## src/rtl/axi4_lite_regfile_if.sv

```systemverilog
// AXI4-Lite bus bundle between an interconnect master and the register file slave.
interface axi4_lite_regfile_if #(
  parameter int ADDRESS_SIZE = 6,
  parameter int DATA_SIZE    = 32
);
  logic [ADDRESS_SIZE-1:0]  s_axi_araddr;
  logic                     s_axi_arvalid;
  logic                     s_axi_arready;
  logic [DATA_SIZE-1:0]     s_axi_rdata;
  logic [1:0]               s_axi_rresp;
  logic                     s_axi_rvalid;
  logic                     s_axi_rready;
  logic [ADDRESS_SIZE-1:0]  s_axi_awaddr;
  logic                     s_axi_awvalid;
  logic                     s_axi_awready;
  logic [DATA_SIZE-1:0]     s_axi_wdata;
  logic [DATA_SIZE/8-1:0]   s_axi_wstrb;
  logic                     s_axi_wvalid;
  logic                     s_axi_wready;
  logic [1:0]               s_axi_bresp;
  logic                     s_axi_bvalid;
  logic                     s_axi_bready;

  modport master (
    output s_axi_araddr, s_axi_arvalid, s_axi_rready,
    output s_axi_awaddr, s_axi_awvalid, s_axi_wdata, s_axi_wstrb, s_axi_wvalid, s_axi_bready,
    input  s_axi_arready, s_axi_rdata, s_axi_rresp, s_axi_rvalid,
    input  s_axi_awready, s_axi_wready, s_axi_bresp, s_axi_bvalid
  );

  modport slave (
    input  s_axi_araddr, s_axi_arvalid, s_axi_rready,
    input  s_axi_awaddr, s_axi_awvalid, s_axi_wdata, s_axi_wstrb, s_axi_wvalid, s_axi_bready,
    output s_axi_arready, s_axi_rdata, s_axi_rresp, s_axi_rvalid,
    output s_axi_awready, s_axi_wready, s_axi_bresp, s_axi_bvalid
  );
endinterface

```

## src/rtl/axi4_lite_regfile.sv

```systemverilog
// AXI4-Lite control register file with optional skid-buffered channels,
// byte strobes, SLVERR on out-of-range indices and per-register write pulses.

module axi4_lite_regfile_skid #(
  parameter int WIDTH = 1,
  parameter bit SLICE = 1'b1
) (
  input  logic             clk_i,
  input  logic             rst_clk_i,
  input  logic             i_inValid,
  output logic             o_inReady,
  input  logic [WIDTH-1:0] i_inData,
  output logic             o_outValid,
  input  logic             i_outReady,
  output logic [WIDTH-1:0] o_outData
);
  if (SLICE) begin : g_slice
    logic             r_outValid;
    logic             r_skidValid;
    logic             r_inReady;
    logic [WIDTH-1:0] r_outData;
    logic [WIDTH-1:0] r_skidData;
    logic             w_outFree;
    logic             w_inHs;
    logic             w_nextSkidValid;

    assign w_outFree = !r_outValid || i_outReady;
    assign w_inHs    = i_inValid && r_inReady;

    always_comb begin
      w_nextSkidValid = r_skidValid;
      if (w_outFree) w_nextSkidValid = 1'b0;
      else if (w_inHs) w_nextSkidValid = 1'b1;
    end

    // Input ready is registered; the skid entry absorbs the beat accepted while the output stalls.
    always_ff @(posedge clk_i) begin
      if (rst_clk_i) begin
        r_outValid  <= 1'b0;
        r_skidValid <= 1'b0;
        r_inReady   <= 1'b0;
        r_outData   <= '0;
        r_skidData  <= '0;
      end else begin
        r_skidValid <= w_nextSkidValid;
        r_inReady   <= !w_nextSkidValid;
        if (w_outFree) begin
          if (r_skidValid) begin
            r_outValid <= 1'b1;
            r_outData  <= r_skidData;
          end else begin
            r_outValid <= w_inHs;
            if (w_inHs) r_outData <= i_inData;
          end
        end else if (w_inHs) begin
          r_skidData <= i_inData;
        end
      end
    end

    assign o_inReady  = r_inReady;
    assign o_outValid = r_outValid;
    assign o_outData  = r_outData;
  end else begin : g_direct
    assign o_inReady  = i_outReady;
    assign o_outValid = i_inValid;
    assign o_outData  = i_inData;
  end
endmodule

module axi4_lite_regfile #(
  parameter int ADDRESS_SIZE = 6,
  parameter int DATA_SIZE    = 32,
  parameter int NUM_REGS     = 8,
  parameter bit REG_SLICE    = 1'b1
) (
  input  logic                          clk_i,
  input  logic                          rst_clk_i,
  axi4_lite_regfile_if.slave            s_axi,
  output logic [NUM_REGS*DATA_SIZE-1:0] regs_o,
  output logic [NUM_REGS-1:0]           wr_pulse_o
);
  localparam int STRB_W   = DATA_SIZE / 8;
  localparam int ADDR_LSB = $clog2(STRB_W);
  localparam int IDX_W    = ADDRESS_SIZE - ADDR_LSB;

  typedef enum logic { W_IDLE, W_RESP } wState_t;
  typedef enum logic { R_IDLE, R_DATA } rState_t;

  wState_t              r_wState, w_wStateNext;
  rState_t              r_rState, w_rStateNext;
  logic [DATA_SIZE-1:0] r_regs [NUM_REGS];
  logic                 r_live;
  logic                 r_awHeld, r_wHeld;
  logic [IDX_W-1:0]     r_awIdx;
  logic [DATA_SIZE-1:0] r_wData;
  logic [STRB_W-1:0]    r_wStrb;
  logic [1:0]           r_bResp;
  logic [NUM_REGS-1:0]  r_pulse;
  logic [DATA_SIZE-1:0] r_rData;
  logic [1:0]           r_rResp;

  logic                 w_arValid, w_arReady, w_arHs;
  logic [IDX_W-1:0]     w_arIdx;
  logic                 w_rValid, w_rReady;
  logic [DATA_SIZE+1:0] w_rOut;
  logic                 w_awValid, w_awReady, w_awHs;
  logic [IDX_W-1:0]     w_awIdx;
  logic                        w_wValid, w_wReady, w_wHs;
  logic [DATA_SIZE+STRB_W-1:0] w_wBeat;
  logic                 w_bValid, w_bReady;
  logic [1:0]           w_bOut;
  logic                 w_commit, w_bDone;
  logic [IDX_W-1:0]     w_cmtIdx;
  logic [DATA_SIZE-1:0] w_cmtData;
  logic [STRB_W-1:0]    w_cmtStrb;
  logic [NUM_REGS-1:0]  w_wSel, w_rSel;
  logic [DATA_SIZE-1:0] w_rdMux;
  logic                 w_unusedAddrLsb;

  // Byte-lane address bits never select anything.
  assign w_unusedAddrLsb = &{1'b0, s_axi.s_axi_araddr[ADDR_LSB-1:0], s_axi.s_axi_awaddr[ADDR_LSB-1:0]};

  axi4_lite_regfile_skid #(.WIDTH(IDX_W), .SLICE(REG_SLICE)) u_arSkid (
    .clk_i(clk_i), .rst_clk_i(rst_clk_i),
    .i_inValid(s_axi.s_axi_arvalid), .o_inReady(s_axi.s_axi_arready),
    .i_inData(s_axi.s_axi_araddr[ADDRESS_SIZE-1:ADDR_LSB]),
    .o_outValid(w_arValid), .i_outReady(w_arReady), .o_outData(w_arIdx)
  );

  axi4_lite_regfile_skid #(.WIDTH(DATA_SIZE + 2), .SLICE(REG_SLICE)) u_rSkid (
    .clk_i(clk_i), .rst_clk_i(rst_clk_i),
    .i_inValid(w_rValid), .o_inReady(w_rReady), .i_inData({r_rData, r_rResp}),
    .o_outValid(s_axi.s_axi_rvalid), .i_outReady(s_axi.s_axi_rready), .o_outData(w_rOut)
  );

  axi4_lite_regfile_skid #(.WIDTH(IDX_W), .SLICE(REG_SLICE)) u_awSkid (
    .clk_i(clk_i), .rst_clk_i(rst_clk_i),
    .i_inValid(s_axi.s_axi_awvalid), .o_inReady(s_axi.s_axi_awready),
    .i_inData(s_axi.s_axi_awaddr[ADDRESS_SIZE-1:ADDR_LSB]),
    .o_outValid(w_awValid), .i_outReady(w_awReady), .o_outData(w_awIdx)
  );

  axi4_lite_regfile_skid #(.WIDTH(DATA_SIZE + STRB_W), .SLICE(REG_SLICE)) u_wSkid (
    .clk_i(clk_i), .rst_clk_i(rst_clk_i),
    .i_inValid(s_axi.s_axi_wvalid), .o_inReady(s_axi.s_axi_wready),
    .i_inData({s_axi.s_axi_wdata, s_axi.s_axi_wstrb}),
    .o_outValid(w_wValid), .i_outReady(w_wReady), .o_outData(w_wBeat)
  );

  axi4_lite_regfile_skid #(.WIDTH(2), .SLICE(REG_SLICE)) u_bSkid (
    .clk_i(clk_i), .rst_clk_i(rst_clk_i),
    .i_inValid(w_bValid), .o_inReady(w_bReady), .i_inData(r_bResp),
    .o_outValid(s_axi.s_axi_bvalid), .i_outReady(s_axi.s_axi_bready), .o_outData(w_bOut)
  );

  assign s_axi.s_axi_rdata = w_rOut[DATA_SIZE+1:2];
  assign s_axi.s_axi_rresp = w_rOut[1:0];
  assign s_axi.s_axi_bresp = w_bOut;

  // r_live keeps every core ready low through reset and raises it on the first cycle after.
  assign w_awReady = (r_wState == W_IDLE) && r_live && !r_awHeld;
  assign w_wReady  = (r_wState == W_IDLE) && r_live && !r_wHeld;
  assign w_bValid  = (r_wState == W_RESP);
  assign w_awHs    = w_awValid && w_awReady;
  assign w_wHs     = w_wValid && w_wReady;
  assign w_arReady = (r_rState == R_IDLE) && r_live;
  assign w_arHs    = w_arValid && w_arReady;
  assign w_rValid  = (r_rState == R_DATA);

  assign w_cmtIdx  = w_awHs ? w_awIdx : r_awIdx;
  assign w_cmtData = w_wHs ? w_wBeat[DATA_SIZE+STRB_W-1:STRB_W] : r_wData;
  assign w_cmtStrb = w_wHs ? w_wBeat[STRB_W-1:0] : r_wStrb;

  always_comb begin
    w_wSel  = '0;
    w_rSel  = '0;
    w_rdMux = '0;
    for (int k = 0; k < NUM_REGS; k++) begin
      w_wSel[k] = (w_cmtIdx == IDX_W'(k));
      w_rSel[k] = (w_arIdx == IDX_W'(k));
      if (w_rSel[k]) w_rdMux = r_regs[k];
    end
  end

  always_ff @(posedge clk_i) begin
    if (rst_clk_i) begin
      r_wState <= W_IDLE;
      r_rState <= R_IDLE;
      r_live   <= 1'b0;
    end else begin
      r_wState <= w_wStateNext;
      r_rState <= w_rStateNext;
      r_live   <= 1'b1;
    end
  end

  // Commit fires on the edge where address and data are both present, whichever arrived last.
  always_comb begin
    w_wStateNext = r_wState;
    w_commit     = 1'b0;
    w_bDone      = 1'b0;
    case (r_wState)
      W_IDLE: begin
        if ((r_awHeld || w_awHs) && (r_wHeld || w_wHs)) begin
          w_commit     = 1'b1;
          w_wStateNext = W_RESP;
        end
      end
      W_RESP: begin
        if (w_bReady) begin
          w_bDone      = 1'b1;
          w_wStateNext = W_IDLE;
        end
      end
      default: w_wStateNext = W_IDLE;
    endcase
  end

  always_comb begin
    w_rStateNext = r_rState;
    case (r_rState)
      R_IDLE:  if (w_arHs) w_rStateNext = R_DATA;
      R_DATA:  if (w_rReady) w_rStateNext = R_IDLE;
      default: w_rStateNext = R_IDLE;
    endcase
  end

  always_ff @(posedge clk_i) begin
    if (rst_clk_i) begin
      r_awHeld <= 1'b0;
      r_wHeld  <= 1'b0;
      r_awIdx  <= '0;
      r_wData  <= '0;
      r_wStrb  <= '0;
      r_bResp  <= 2'b00;
      r_pulse  <= '0;
      for (int k = 0; k < NUM_REGS; k++) r_regs[k] <= '0;
    end else begin
      r_pulse <= '0;
      if (w_awHs) begin
        r_awHeld <= 1'b1;
        r_awIdx  <= w_awIdx;
      end
      if (w_wHs) begin
        r_wHeld <= 1'b1;
        r_wData <= w_cmtData;
        r_wStrb <= w_cmtStrb;
      end
      if (w_commit) begin
        r_bResp <= (|w_wSel) ? 2'b00 : 2'b10;
        r_pulse <= w_wSel;
        for (int k = 0; k < NUM_REGS; k++)
          for (int b = 0; b < STRB_W; b++)
            if (w_wSel[k] && w_cmtStrb[b]) r_regs[k][b*8 +: 8] <= w_cmtData[b*8 +: 8];
      end
      if (w_bDone) begin
        r_awHeld <= 1'b0;
        r_wHeld  <= 1'b0;
      end
    end
  end

  // Capture uses pre-edge register contents, so a same-edge commit is not visible to this read.
  always_ff @(posedge clk_i) begin
    if (rst_clk_i) begin
      r_rData <= '0;
      r_rResp <= 2'b00;
    end else if (w_arHs) begin
      r_rData <= w_rdMux;
      r_rResp <= (|w_rSel) ? 2'b00 : 2'b10;
    end
  end

  for (genvar k = 0; k < NUM_REGS; k++) begin : g_regsOut
    assign regs_o[k*DATA_SIZE +: DATA_SIZE] = r_regs[k];
  end
  assign wr_pulse_o = r_pulse;
endmodule

```

## src/flat_wrapper.sv

```systemverilog
// flat-port wrapper written by rule: the top's interface ports become plain ports
module axi4_lite_regfile_flat 
#(
  parameter int ADDRESS_SIZE = 6,
  parameter int DATA_SIZE    = 32,
  parameter int NUM_REGS     = 8,
  parameter bit REG_SLICE    = 1'b1
)
  (clk_i, rst_clk_i, regs_o, wr_pulse_o, s_axi_s_axi_araddr, s_axi_s_axi_arvalid, s_axi_s_axi_rready, s_axi_s_axi_awaddr, s_axi_s_axi_awvalid, s_axi_s_axi_wdata, s_axi_s_axi_wstrb, s_axi_s_axi_wvalid, s_axi_s_axi_bready, s_axi_s_axi_arready, s_axi_s_axi_rdata, s_axi_s_axi_rresp, s_axi_s_axi_rvalid, s_axi_s_axi_awready, s_axi_s_axi_wready, s_axi_s_axi_bresp, s_axi_s_axi_bvalid);
  axi4_lite_regfile_if #(.ADDRESS_SIZE(ADDRESS_SIZE), .DATA_SIZE(DATA_SIZE)) s_axi_i ();
  input  logic clk_i;
  input  logic rst_clk_i;
  output logic [NUM_REGS*DATA_SIZE-1:0] regs_o;
  output logic [NUM_REGS-1:0] wr_pulse_o;
  input wire logic [$bits(s_axi_i.s_axi_araddr)-1:0] s_axi_s_axi_araddr;
  input wire logic [$bits(s_axi_i.s_axi_arvalid)-1:0] s_axi_s_axi_arvalid;
  input wire logic [$bits(s_axi_i.s_axi_rready)-1:0] s_axi_s_axi_rready;
  input wire logic [$bits(s_axi_i.s_axi_awaddr)-1:0] s_axi_s_axi_awaddr;
  input wire logic [$bits(s_axi_i.s_axi_awvalid)-1:0] s_axi_s_axi_awvalid;
  input wire logic [$bits(s_axi_i.s_axi_wdata)-1:0] s_axi_s_axi_wdata;
  input wire logic [$bits(s_axi_i.s_axi_wstrb)-1:0] s_axi_s_axi_wstrb;
  input wire logic [$bits(s_axi_i.s_axi_wvalid)-1:0] s_axi_s_axi_wvalid;
  input wire logic [$bits(s_axi_i.s_axi_bready)-1:0] s_axi_s_axi_bready;
  output wire logic [$bits(s_axi_i.s_axi_arready)-1:0] s_axi_s_axi_arready;
  output wire logic [$bits(s_axi_i.s_axi_rdata)-1:0] s_axi_s_axi_rdata;
  output wire logic [$bits(s_axi_i.s_axi_rresp)-1:0] s_axi_s_axi_rresp;
  output wire logic [$bits(s_axi_i.s_axi_rvalid)-1:0] s_axi_s_axi_rvalid;
  output wire logic [$bits(s_axi_i.s_axi_awready)-1:0] s_axi_s_axi_awready;
  output wire logic [$bits(s_axi_i.s_axi_wready)-1:0] s_axi_s_axi_wready;
  output wire logic [$bits(s_axi_i.s_axi_bresp)-1:0] s_axi_s_axi_bresp;
  output wire logic [$bits(s_axi_i.s_axi_bvalid)-1:0] s_axi_s_axi_bvalid;
  assign s_axi_i.s_axi_araddr = s_axi_s_axi_araddr;
  assign s_axi_i.s_axi_arvalid = s_axi_s_axi_arvalid;
  assign s_axi_i.s_axi_rready = s_axi_s_axi_rready;
  assign s_axi_i.s_axi_awaddr = s_axi_s_axi_awaddr;
  assign s_axi_i.s_axi_awvalid = s_axi_s_axi_awvalid;
  assign s_axi_i.s_axi_wdata = s_axi_s_axi_wdata;
  assign s_axi_i.s_axi_wstrb = s_axi_s_axi_wstrb;
  assign s_axi_i.s_axi_wvalid = s_axi_s_axi_wvalid;
  assign s_axi_i.s_axi_bready = s_axi_s_axi_bready;
  assign s_axi_s_axi_arready = s_axi_i.s_axi_arready;
  assign s_axi_s_axi_rdata = s_axi_i.s_axi_rdata;
  assign s_axi_s_axi_rresp = s_axi_i.s_axi_rresp;
  assign s_axi_s_axi_rvalid = s_axi_i.s_axi_rvalid;
  assign s_axi_s_axi_awready = s_axi_i.s_axi_awready;
  assign s_axi_s_axi_wready = s_axi_i.s_axi_wready;
  assign s_axi_s_axi_bresp = s_axi_i.s_axi_bresp;
  assign s_axi_s_axi_bvalid = s_axi_i.s_axi_bvalid;
  axi4_lite_regfile #(.ADDRESS_SIZE(ADDRESS_SIZE), .DATA_SIZE(DATA_SIZE), .NUM_REGS(NUM_REGS), .REG_SLICE(REG_SLICE)) u_core (.clk_i(clk_i), .rst_clk_i(rst_clk_i), .s_axi(s_axi_i), .regs_o(regs_o), .wr_pulse_o(wr_pulse_o));
endmodule
```

## config.mk

```make
export PLATFORM = ihp-sg13g2
export DESIGN_NAME = axi4_lite_regfile_flat
export DESIGN_NICKNAME = d
export VERILOG_FILES = /design/src/rtl/axi4_lite_regfile_if.sv /design/src/rtl/axi4_lite_regfile.sv /design/src/flat_wrapper.sv
export SDC_FILE = /design/constraint.sdc
export NUM_CORES = 1
export LEC_CHECK = 0
export BUFFER_PORTS_ARGS = -buffer_cell sg13g2_buf_2
export CELL_PAD_IN_SITES_DETAIL_PLACEMENT = 1
export CELL_PAD_IN_SITES_GLOBAL_PLACEMENT = 2
export CORE_ASPECT_RATIO = 0.9
export CORE_MARGIN = 20
export CORE_UTILIZATION = 40
export CTS_CLUSTER_DIAMETER = 60
export DETAILED_ROUTE_END_ITERATION = 10
export PLACE_DENSITY_LB_ADDON = 0.1
export RECOVER_POWER = 25
export SLEW_MARGIN = 10
export SYNTH_ARGS = -nofsm -noshare
export SYNTH_HDL_FRONTEND = slang
export SYNTH_SLANG_ARGS = --single-unit
```

## constraint.sdc

```tcl
create_clock -name clk_i -period 1.9 [get_ports clk_i]
set_clock_uncertainty 0.1 [all_clocks]
set_input_delay 0.095 -clock clk_i [delete_from_list [all_inputs] [get_ports clk_i]]
set_output_delay 0.095 -clock clk_i [all_outputs]
set_load 0.01 [all_outputs]
```

=== Yosys cells after proc, flatten, opt, wreduce, memory -nomap -nowiden ===
Memory sizes are Yosys's and may differ from the RTL's.
Index checks and enable logic that the tools add are counted.

* Reduce and logical (&&, ||, !) cells: 85
* Bitwise operators: 40
* $lt $le $gt $ge: 0
* Shifts and indexed selects: 0
* Add/subtract/negate cells: 0
* Equality and inequality tests: 14
* Divide/modulo/power cells: 0
* Muxes and demuxes: 210
* Multipliers: 0

{| class="wikitable"
|+ Operators by type and width
! cell !! number
|-
| 2-to-1 mux 32 bit || 9
|-
| 2-to-1 mux 8 bit || 32
|-
| 2-to-1 mux 1 bit || 153
|-
| 2-to-1 mux 36 bit || 2
|-
| 2-to-1 mux 34 bit || 2
|-
| logical AND 1 bit || 45
|-
| == test 4 x 3 -> 1 bit, second input constant || 8
|-
| bitwise OR 1 bit || 32
|-
| 2-to-1 mux 4 bit || 6
|-
| AND reduction 2 bit || 10
|-
| == test 4 x 2 -> 1 bit, second input constant || 4
|-
| OR reduction 8 bit || 2
|-
| zero test 1 bit || 12
|-
| nonzero test 2 bit || 5
|-
| == test 4 x 1 -> 1 bit, second input constant || 2
|-
| zero test 4 bit || 2
|-
| 2-to-1 mux 2 bit || 4
|-
| inverter 1 bit || 8
|-
| logical OR 1 bit || 7
|-
| one-hot mux 1 bit (2 select lines) || 2
|-
| OR reduction 2 bit || 2
|}

* Register bits after elaboration: 264
* Bits in read-only memories: 0
* Word-level logic and storage cells: 387
* Memory bits (writable): 256
* Latch bits: 0
* Output and inout bits: 305
* Bits of input ports: 55
* Memories: 1

{| class="wikitable"
|+ Memories
! memory !! depth !! bits a word !! rd ports !! clocked after memory_dff !! wr ports !! line !! RTL
|-
| u_core.r_regs || 8 || 32 || 8 || 0 || 8 || axi4_lite_regfile.sv:92 || <nowiki>logic [DATA_SIZE-1:0] r_regs [NUM_REGS];</nowiki>
|}

=== Depth between registers and ports, before layout ===
Gate-level depths: netlist of run 1.

* Word-level depth: 12
* Mapped depth: 12
* Depth with buffers taken out: 5

=== Cells and area by module ===
A second synthesis of run 1 with hierarchy kept.

* Cells, all modules: 2507
* Area total of the unflattened synthesis: 49216.9 sq um

{| class="wikitable"
|+ By module, submodules not included
! module !! sequential area each (sq um) !! cells each !! area each (sq um) !! times used
|-
| axi4_lite_regfile || 16803.2 || 1635 || 32415.6 || 1
|-
| axi4_lite_regfile_skid (u_core.u_wSkid) || 3674.2 || 381 || 7524.3 || 1
|-
| axi4_lite_regfile_skid (u_core.u_rSkid) || 3478.2 || 361 || 6818.5 || 1
|-
| axi4_lite_regfile_skid (u_core.u_arSkid ...) || 538.9 || 50 || 938.0 || 2
|-
| axi4_lite_regfile_skid (u_core.u_bSkid) || 342.9 || 30 || 582.4 || 1
|}

=== Least setup slack after synthesis of run 1 ===
No wires, ideal clock.

* Path type: register -> register
* From: register u_core.r_wState
* To: memory u_core.r_regs[2][16] (netlist: u_core.r_regs[0][80])
* Library setup time: 122 ps
* Slack: 347 ps
* Stages on the path, launching flop included: 12
* Period minus slack after synthesis: 1553 ps
* Required time: 1678 ps
* Buffers on the path: 6
* Arrival time: 1331 ps
* Path through: dfrbpq_1 > buf_16 > nand2b_2 > buf_8 > o21ai_1 > buf_2 > nand3_1 > buf_4 > buf_8 > nor4_2 > buf_8 > mux2_1

{| class="wikitable"
|+ RTL lines
! element !! line !! RTL
|-
| start, declared || axi4_lite_regfile.sv:90 || <nowiki>wState_t r_wState, w_wStateNext;</nowiki>
|-
| start signal, assigned || axi4_lite_regfile.sv:192 || <nowiki>r_wState <= w_wStateNext;</nowiki>
|-
| end, declared || axi4_lite_regfile.sv:92 ||
|}

==> results of run 1 <==
[cell usage in the layout (no fill, tap or decap), drive strengths merged]
cell	instances
nor2b	317
or2	4
a221oi	17
dfrbpq	514
inv	38
tiehi	514
mux4	13
nand3	34
buf	812
a22oi	57
or3	1
mux2	376
nor3	65
nand4	18
and2	58
nand2b	15
nand2	211
tielo	2
nor4	17
a21o	6
dlygate4sd3	53
and3	5
a21oi	182
o21ai	95
nand3b	1
nor2	182
[power groups by stage]
stage | Sequential, mW | Combinational, mW | Clock (mW)
after global routing | 15.0 | 1.35 | 12.5
after global placement | 15.1 | 1.12 | 0
final | 14.9 | 1.23 | 12.0
after detailed placement | 15.1 | 1.14 | 0
after floorplan | 15.0 | 0.713 | 0
after CTS | 15.0 | 1.21 | 12.1
[synth_stat cells, drive strengths merged, types with 6 or more instances]
cell type / number / area [µm²]
nand4: 18 / 196
a21oi: 182 / 1670
a21o: 6 / 76.2
nand2b: 15 / 142
mux4: 13 / 495
nor2: 182 / 1320
dfrbpq: 514 / 25200
a221oi: 17 / 247
nor4: 17 / 283
nand2: 211 / 1530
inv: 10 / 54.4
buf: 297 / 2880
mux2: 376 / 6820
nand3: 34 / 308
o21ai: 95 / 862
nor3: 65 / 590
a22oi: 57 / 618
and2: 58 / 526
nor2b: 317 / 2880
[metrics by stage]
stage | util [%] | hold slack (ps) | worst slack, ps | power [mW] | setup TNS, ps
5_1_grt | 51.5 | 157 | -35.2 | 28.8 | -176
4_1_cts | 51.7 | 10.0 | 5.85 | 28.2 | 0
3_5_place_dp | 46.6 | 179 | -29.2 | 16.2 | -167
3_3_place_gp | 46.6 | 175 | 32.4 | 16.2 | 0
2_1_floorplan | - | 101 | 347 | 15.7 | 0
6_report | 51.5 | 179 | 40.2 | 28.2 | 0
[cell type report]
class,count,share of cell area (%)
clock buffers,110,8.04
clock inverters,28,0.368
inverters,10,0.0913
multi-input cells,1674,31.4
flip-flops and latches,514,42.2
tie cells,516,6.28
repair buffers,755,11.6
[layer usage]
| layer | vias up | share of wire [%] | track usage [%] |
|---|---|---|---|
| Metal3 | 359 | 46 | 20.0 |
| Metal5 | - | 0.11 | 0 |
| Metal2 | 9653 | 52 | 28.7 |
| Metal1 | 10600 | - | - |
| Metal4 | 17 | 2.0 | 0.196 |
[cell families (layout without fill, tap and decap cells)]
logic type / Yosys count / after routing / share of synthesized area (%)
buffers and inverters: 307 / 903 / 6.27
muxes: 389 / 389 / 15.6
AOI/OAI and AO/OA: 357 / 357 / 7.42
DFF: 514 / 514 / 53.8
and+or+nand+nor: 928 / 928 / 16.9
other: 2 / 516 / 0.0310
[worst register-to-register path: stages (launching register included)]
cell and delay, ps:
dfrbpq_1 230, nand2b_1 120, buf_1 140, nor2_2 90, a221oi_1 190, buf_2 140
buf_2 150, nand4_1 240, buf_4 200, mux2_1 160
[state kept, by name (all words and copies together) (netlist names), 8 cells and up]
register and count:
u_core.r_rData 32, u_core.u_rSkid.g_slice.r_skidData 33, u_core.u_wSkid.o_outData 36, u_core.r_regs 256
u_core.u_rSkid.o_outData 33, u_core.u_wSkid.g_slice.r_skidData 36, u_core.r_wData 32, u_core.wr_pulse_o 8
[worst max path at each step]
stage / startpoint / endpoint / depth (start not counted)
after global placement: u_core.r_live / u_core.r_regs[0][95] / 8
after CTS: u_core.r_live / u_core.r_regs[0][89] / 8
final: u_core.r_awHeld / u_core.r_regs[0][29] / 9
after global routing: u_core.r_awHeld / u_core.r_regs[0][29] / 9
after detailed placement: u_core.r_live / u_core.r_regs[0][29] / 7
after floorplan: u_core.r_wState / u_core.r_regs[0][80] / 11
[timing repair]
item                                   CTS  global route
gates resized for setup                  1             5
setup endpoints to repair                8           103
pin swaps                                0             3
endpoints found under the hold margin   81             0
setup buffers                            2             8
hold buffers                            53             0
==> reports/results.ini, run 1 <==
[cts]
cts_buffers=96
numClockSinks=514
cts-root-buf=buf_16
clkLatencyLatePin_ps=340
cts_tree=done
path_clk_slew_ps=30
htreeDepth=4
clk_path_buf_depth=3

[setup_path]
crit_fanout=8
path_cells=nand2b_1 > buf_1 > nor2_2 > a221oi_1 > buf_2 > buf_2 > nand4_1 > buf_4 > mux2_1
crit_type=flip-flop to flip-flop
cp_top_family=buffers and inverters
r2r_end=u_core.r_regs[0][29]
slowest_delay_ps=240
reg2reg_slack_ps=40
end_kind=flip-flop
worstReg2RegStart=u_core.r_awHeld
startpoint_type=flip-flop
crit_slowest_cell=nand4_1
path_buf_inv=4
worstPathRequired_ps=2020
reg2regPathDepth=9
worst_ep_arrival_time_ps=1980
cpMostUsedCell=buf_2

[logic_synthesis]
synth_warnings=1
avgSynthCellArea_um2=18.8
yosysSeqAreaShare_pct=53.8
synth_cells=2497
ys_types=34
synth_ff_type=dfrbpq_1
syn_area_mm2=0.0468
ys_ff_latch=514

[finish]
antenna_cells=0
fillers=7563
design_area_mm2=0.0596
stdcell_count=3607
multi_input_area_mm2=0.0187
area_delta_synth_final_pct=27.3
layout-drive-gt1-share_pct=11.3
seq_area_mm2=0.0252
final_nets=3622

[timing]
drv_fanout=1
period_share_pct=97.9
setup_viol=0
slew_violations=0
period_needed_ps=1860
timing.fmax_ghz=0.538
worst_pin_slew_ps=567
hold_viol=0
maxSlewHeadroom_pct=77.4

[power]
p_seq_share_pct=53.0
cellPowerDensity_mw_per_mm2=473
combPwrFrac_pct=4.4
pwr-share-clk_pct=42.6
leakage_nw=3560
switching_share_pct=16.8
power.switching_mw=4.75
peakVddDrop_v=0.00901
p_int_mw=23.4

[global_routing]
grt_pass1_vias=22100
grt_usage_pct=12.0
grt_max_degree=17
gr-total-overflow=0
grt_pass1_wl_um=193000
grt_antenna_before_repair=0

[drt]
firstDrtPassIters=6
wl_metal4_um=2770
via_per_inst=5.71
metal3_length_um=63200
wirelength_um=137000
vias=20600
drc=0
ant_nets=0
drt_iter0_markers=1015
wl_metal2_um=70900
wl_per_cell_um=38.0

[placed_design]
placed_cells=3406
portBuffers=353
globalplace.congestion=0.543
place_area_mm2=0.0540
dp_hpwl_um=110000

[floorplan]
dieArea_mm2=0.146
die_w_um=401
tap_cells=0
ios=360
fp.dieH_um=365
coreArea_mm2=0.116
rows=85
start_util_pct=40.4

[worst_hold_path]
holdPathStages=3
min_path_type=input port to flip-flop
whs_endpoint=u_core.u_wSkid.o_inReady
worstHoldStart=rst_clk_i

[run_status]
run_status=finished with violations
violations=max-fanout violations

[flow_run]
maxCapViolCount=0

(Power assumes the default switching activity.)
==> inputs of run 2 (changes only) <==
--- a/config.mk
+++ b/config.mk
@@ -19,3 +19,4 @@
 export SYNTH_ARGS = -nofsm -noshare
 export SYNTH_HDL_FRONTEND = slang
 export SYNTH_SLANG_ARGS = --single-unit
+export TNS_END_PERCENT = 30
==> constraint.sdc (replaced) <==
create_clock -name clk_i -period 1.9 [get_ports clk_i]
set_clock_uncertainty 0.1 [all_clocks]
set_input_delay 0.095 -clock clk_i [delete_from_list [all_inputs] [get_ports clk_i]]
set_output_delay 0.095 -clock clk_i [all_outputs]
set_load 0.1 [all_outputs]
==> run 2 against run 1 <==
- the flow still finishes with violations (max-fanout violations)
- hold slack got worse by 2.0 ps
- cell area about the same
- non-clock buffer count unchanged
- via count about the same
- sequential share of layout area about the same
- combinational power increased by 7%
- die area unchanged
- total power increased by 0.26%
==> reports/results.ini, run 2 (synthesis gave the netlist of run 1 again) <==
[setup_path]
reg2reg_slack_ps=30  ; about the same
worst_ep_arrival_time_ps=1990  ; about the same
worstReg2RegStart=u_core.r_awHeld
end_kind=flip-flop
crit_type=flip-flop to flip-flop
cp-endpoint=u_core.r_regs[0][29]
r2r_end=u_core.r_regs[0][29]
crit_fanout=8  ; unchanged
worstPathRequired_ps=2020  ; about the same
reg2regPathDepth=9  ; unchanged
crit_start=u_core.r_awHeld
startpoint_type=flip-flop

[floorplan]
start_util_pct=40.4  ; unchanged
rows=85  ; unchanged
ios=360  ; unchanged
coreArea_mm2=0.116  ; unchanged
fp.dieH_um=365  ; unchanged
die_w_um=401  ; unchanged
dieArea_mm2=0.146  ; unchanged
tap_cells=0  ; unchanged

[timing]
worst_pin_slew_ps=542  ; -25.1 ps
setup_ws_ps=32.4  ; -7.81 ps
timing.fmax_ghz=0.535  ; -0.42%
setup_viol=0  ; unchanged
period_share_pct=98.3  ; +0.41 points
hold_viol=0  ; unchanged
period_needed_ps=1870  ; +7.81 ps
slew_violations=0  ; unchanged
drv_fanout=1  ; unchanged
maxSlewHeadroom_pct=78.4  ; +1.0 points

[drt]
wl_per_cell_um=38.0  ; about the same
via_per_inst=5.71  ; about the same
firstDrtPassIters=6  ; unchanged
drt_iter0_markers=1009  ; -0.59%
wirelength_um=137000  ; about the same
ant_nets=0  ; unchanged
vias=20600  ; +0.092%
drc=0  ; unchanged

[power]
switching_share_pct=17.0  ; +0.21 points
peakVddDrop_v=0.00899  ; -0.30%
p_seq_share_pct=52.9  ; about the same
leakage_nw=3560  ; about the same
cellPowerDensity_mw_per_mm2=474  ; +0.22%
totalPowerFinal_mw=28.3  ; +0.26%
p_int_mw=23.4  ; about the same
power.switching_mw=4.82  ; +1.5%
pwr-share-clk_pct=42.5  ; about the same
combPwrFrac_pct=4.6  ; +0.2 points

[finish]
design_area_mm2=0.0596  ; about the same
stdcell_count=3607  ; unchanged
final_util_pct=51.5  ; about the same
area_delta_synth_final_pct=27.3  ; about the same
final_common_cell=tiehi
final_cell_mix=tiehi (514), dfrbpq_1 (513), buf_1 (433)
final_nets=3622  ; unchanged
top_register=u_core.r_regs
antenna_cells=0  ; unchanged
layout-drive-gt1-share_pct=11.6  ; +0.30 points
largest_register_ffs=256  ; unchanged

[cts]
numClockSinks=514  ; unchanged
htreeDepth=4  ; unchanged
cts_tree=done
cts-root-buf=buf_16
clkLatencyLatePin_ps=340  ; about the same
path_clk_slew_ps=30  ; about the same
cts_buffers=96  ; unchanged
clk_path_buf_depth=3  ; unchanged

[placed_design]
globalplace.congestion=0.543  ; unchanged
dp_hpwl_um=110000  ; unchanged
portBuffers=353  ; unchanged
place_area_mm2=0.0540  ; unchanged
placed_cells=3406  ; unchanged
place_ws_ps=-29.2  ; unchanged

[flow_run]
maxCapViolCount=0  ; unchanged

[global_routing]
grt_max_degree=17  ; unchanged
gr-total-overflow=0  ; unchanged
grt_pass1_vias=22100  ; unchanged
grt_usage_pct=12.0  ; unchanged
grt_antenna_before_repair=0  ; unchanged
grt_pass1_wl_um=193000  ; unchanged

[run_status]
run_status=finished with violations
violations=max-fanout violations

[worst_hold_path]
holdPathStages=3  ; unchanged
min_path_type=input port to flip-flop

[run 2: changes by cell type in the layout (fill, tap and decap cells not counted)]
cell	delta
buf_2	+11
buf_1	-11
[run 2: power groups by stage]
stage | Combinational (mW) | Clock, mW | Sequential [mW]
6_report | 1.31 | 12.0 | 14.9
5_1_grt | 1.42 | 12.5 | 15.0
4_1_cts | 1.28 | 12.1 | 15.0
3_5_place_dp | 1.21 | 0 | 15.1
3_3_place_gp | 1.20 | 0 | 15.1
2_1_floorplan | 0.720 | 0 | 15.1
[run 2: worst min-delay path by stage]
stage,start,endpoint,slack (ps)
after floorplan,s_axi_s_axi_awaddr[2],u_core.u_awSkid.g_slice.r_skidData[0],100
after global placement,s_axi_s_axi_wdata[26],u_core.u_wSkid.g_slice.r_skidData[30],170
after detailed placement,s_axi_s_axi_wdata[0],u_core.u_wSkid.g_slice.r_skidData[4],180
after CTS,rst_clk_i,u_core.u_wSkid.o_inReady,10
after global routing,rst_clk_i,u_core.u_wSkid.o_inReady,160
final,rst_clk_i,u_core.u_wSkid.o_inReady,180
[run 2: routing by layer]
layer / wire length (µm) / up-vias / GRT usage (%) / share of wire [%]
Metal4: 3040 / 4 / 0.196 / 2.2
Metal3: 63300 / 370 / 20.0 / 46
Metal5: 60 / - / 0 / 0.044
Metal2: 70700 / 9676 / 28.7 / 52
Metal1: - / 10500 / - / -
[run 2: timing repair]
item / CTS / global route
hold buffers: 53 / 0
endpoints found under the setup margin: 8 / 103
pin swaps: 0 / 3
setup buffers: 2 / 8
resized for setup: 1 / 5
hold endpoints to repair: 81 / 0
[run 2: metrics by stage]
stage / setup TNS, ps / hold slack [ps]
3_3_place_gp: 0 / 175
3_5_place_dp: -167 / 179
4_1_cts: 0 / 10.0
2_1_floorplan: 0 / 101
6_report: 0 / 177
5_1_grt: -176 / 157
[run 2: area by class of cell]
class                   instances  area (µm²)
clock buffers                 110        4790
clock inverters                28         220
fillers                      7558       56200
inverters                      10        54.4
multi-input cells            1674       18700
flip-flops and latches        514       25200
tie cells                     516        3740
repair buffers                755        6920
[run 2: worst max-delay path: stages, from the launching register on]
cell,delay (ps)
dfrbpq_1,230
nand2b_1,120
buf_1,140
nor2_2,80
a221oi_1,190
buf_2,140
buf_2,150
nand4_1,240
buf_4,200
mux2_1,150
==> inputs of run 3 (changes only) <==
--- a/config.mk
+++ b/config.mk
@@ -5,12 +5,14 @@
 export SDC_FILE = /design/constraint.sdc
 export NUM_CORES = 1
 export LEC_CHECK = 0
+export ABC_AREA = 1
 export BUFFER_PORTS_ARGS = -buffer_cell sg13g2_buf_2
 export CELL_PAD_IN_SITES_DETAIL_PLACEMENT = 1
 export CELL_PAD_IN_SITES_GLOBAL_PLACEMENT = 2
 export CORE_ASPECT_RATIO = 0.9
 export CORE_MARGIN = 20
 export CORE_UTILIZATION = 40
+export CTS_BUF_LIST = sg13g2_buf_4
 export CTS_CLUSTER_DIAMETER = 60
 export DETAILED_ROUTE_END_ITERATION = 10
 export PLACE_DENSITY_LB_ADDON = 0.1
==> run 3 against run 2 <==
- the run still ends with max-fanout violations unresolved
- non-clock buffer count is 39 higher
- first-iteration DRC count is 11% higher
- hold slack worse by 95 ps
- clock-buffer cell count is 13 lower
- sequential share of layout area is 1.8 points higher
- die area is 1.6% lower
- sequential cell count stayed put
- cell area is 4.0% lower
- utilization is 1.0 points lower
- via count is 7.4% higher
- synthesized cell count is 9.1% higher
- synthesized area is 1.8% lower
- critical path type is now input port to flip-flop
- critical endpoint is now u_core.u_awSkid.g_slice.r_skidData[1]
- largest power group unchanged
- highest routed layer unchanged
==> reports/results.ini, run 3 <==
[timing]
worst_pin_slew_ps=515  ; -26.6 ps
drv_fanout=1  ; unchanged
tns_ps=0  ; unchanged
maxSlewHeadroom_pct=79.5  ; +1.1 points
period_share_pct=93.2  ; -5.1 points
hold_viol=0  ; unchanged
hold_slack_ps=81.7  ; -94.9 ps
setup_viol=0  ; unchanged
slew_violations=0  ; unchanged
grt_setup_unrepaired=false
period_needed_ps=1770  ; -97.4 ps
timing.fmax_ghz=0.565  ; +5.5%

[logic_synthesis]
yosys.area.top_type_share_pct=54.8  ; +1.0 points
avgSynthCellArea_um2=16.9  ; -10%
synthTopCellsByCount=dfrbpq_1 (514), nand2_2 (396), a21oi_1 (335)
yosysSeqAreaShare_pct=54.8  ; +1.0 points
synth_warnings=1  ; unchanged
ys_types=33  ; -2.9%
yosysMostFrequentCell=dfrbpq_1
ys_ff_latch=514  ; unchanged
yosys.area.top_type=dfrbpq_1
syn_area_mm2=0.0460  ; -1.8%
synth_ff_type=dfrbpq_1
synth_cells=2723  ; +9.1%
synthTopCellsByArea=dfrbpq_1 (55%), nand2_2 (9.4%), a21oi_1 (6.6%)

[finish]
final_util_pct=50.5  ; -1.0 points
final_common_cell=tiehi
antenna_cells=0  ; unchanged
seq_area_mm2=0.0252  ; unchanged
area_delta_synth_final_pct=24.4
fillers=7886  ; +4.3%
design_area_mm2=0.0572  ; -4.0%
final_nets=3982  ; +9.9%
layout-drive-gt1-share_pct=23.1  ; +12 points
largest_register_ffs=256  ; unchanged
multi_input_area_mm2=0.0165  ; -12%
final_cell_mix=tiehi (514), dfrbpq_1 (513), nand2_2 (396)
top_register=u_core.r_regs

[power]
peakVddDrop_v=0.0157  ; +75%
p_int_mw=17.2  ; -27%
cellPowerDensity_mw_per_mm2=367  ; -23%
combPwrFrac_pct=6.1  ; +1.5 points
power.switching_mw=3.81  ; -21%
leakage_nw=3440  ; -3.3%
pwr-share-clk_pct=23.2  ; -19 points
switching_share_pct=18.2  ; +1.1 points
p_seq_share_pct=70.7  ; +18 points

[floorplan]
tap_cells=0  ; unchanged
rows=84  ; -1.2%
fp.dieH_um=362  ; -0.81%
coreArea_mm2=0.113  ; -2.1%
ios=360  ; unchanged
die_w_um=397  ; -0.82%
dieArea_mm2=0.144  ; -1.6%
start_util_pct=40.6  ; +0.11 points

[run_status]
run_status=finished with violations
violations=max-fanout violations

[global_routing]
grt_antenna_before_repair=1  ; +1
gr-total-overflow=0  ; unchanged
grt_pass1_wl_um=192000  ; -0.28%
grt_max_degree=17  ; unchanged
grt_usage_pct=11.9  ; -0.10 points
grt_pass1_vias=23200  ; +4.9%

[placed_design]
dp_hpwl_um=109000  ; -1.0%
portBuffers=353  ; unchanged
globalplace.congestion=0.551  ; +1.5%
place_area_mm2=0.0545  ; +1.1%

[cts]
clkLatencyLatePin_ps=540  ; +200 ps
htreeDepth=4  ; unchanged
postCtsSetupRepairBufs=0  ; -2
path_clk_slew_ps=50  ; +20 ps
clk_path_buf_depth=3  ; unchanged
cts_buffers=93  ; -3.1%
cts-root-buf=buf_4
cts_tree=done
numClockSinks=514  ; unchanged

[drt]
drc=0  ; unchanged
wirelength_um=134000  ; -2.3%
wl_metal4_um=2810  ; -7.3%
vias=22100  ; +7.4%
drt_iter0_markers=1119  ; +11%
ant_nets=0  ; unchanged
firstDrtPassIters=5  ; -1
wl_per_cell_um=33.7  ; -11%
metal3_length_um=59700  ; -5.6%
via_per_inst=5.57  ; -2.5%
wl_metal2_um=71300  ; +0.86%

[setup_path]
crit_fanout=8  ; unchanged
end_kind=flip-flop
worstPathRequired_ps=2190  ; +170 ps
startpoint_type=input port
crit_type=input port to flip-flop
worst_ep_arrival_time_ps=2060  ; +70 ps

[worst_hold_path]
min_path_type=input port to flip-flop

[flow_run]
maxCapViolCount=0  ; unchanged

## run 3: final timing paths
check / end / slack [ps] / cells past startpoint / start
setup / recovery: u_core.u_awSkid.g_slice.r_skidData[1] / 130 / 9 / rst_clk_i
hold / removal: u_core.u_wSkid.g_slice.r_skidData[22] / 80 / 4 / s_axi_s_axi_wdata[18]
setup reg to reg: u_core.r_regs[0][21] / 160 / 14 / u_core.r_live
hold reg to reg: u_core.u_rSkid.g_slice.r_skidData[8] / 190 / 2 / u_core.u_rSkid.g_slice.r_skidData[8]
## run 3: per-stage QoR
step | cells | setup slack (ps) | total power [mW]
after floorplan | 3237 | 450 | 15.8
after global placement | 3753 | 103 | 16.2
after detailed placement | 3755 | 107 | 16.2
after CTS | 3958 | 86.4 | 21.0
after global routing | 3973 | 12.4 | 21.5
final | 3973 | 130 | 21.0
## run 3: cell type report
class | instances | share of cell area (%)
Timing Repair Buffer | 794 | 14.2
Clock buffer | 97 | 2.46
Inverter | 258 | 3.41
Sequential cell | 514 | 44.0
Multi-Input combinational cell | 1750 | 28.8
Clock inverter | 44 | 0.596
Tie cell | 516 | 6.54
## run 3: routing by layer
layer,global-route usage (%),vias up,part of all wire [%]
Metal5,0,-,0.056
Metal4,0.149,8,2.1
Metal3,19.3,347,45
Metal2,29.1,10400,53
Metal1,-,11400,-
## run 3: worst max-delay path: stages
cell           delay, ps
dlygate4sd3_1        360
buf_2                160
inv_1                260
buf_1                250
buf_1                200
buf_1                200
o21ai_1               80
dlygate4sd3_1        390
a21oi_1               70
## run 3: timing repair
item / in CTS / in global routing
endpoints found under the hold margin: 117 / 15
resized for setup: 0 / 3
hold buffers: 62 / 15
endpoints found under the setup margin: 0 / 24
## run 3: logic make-up (layout without fill, tap and decap cells)
family                 Yosys count  in the layout  synth area share [%]
AO/OA/AOI/OAI                  667            667                  13.7
buffers and inverters          457           1193                  9.39
flip-flops                     514            514                  54.8
other                            2            516                0.0316
AND/OR/NAND/NOR               1083           1083                  22.1
## run 3: power by group through the flow
| stage | sequential, mW | combinational [mW] | clock (mW) |
|---|---|---|---|
| 2_1_floorplan | 15.2 | 0.622 | 0 |
| 3_3_place_gp | 15.1 | 1.14 | 0 |
| 3_5_place_dp | 15.1 | 1.16 | 0 |
| 4_1_cts | 14.8 | 1.24 | 4.90 |
| 5_1_grt | 14.8 | 1.39 | 5.32 |
| 6_report | 14.8 | 1.27 | 4.88 |
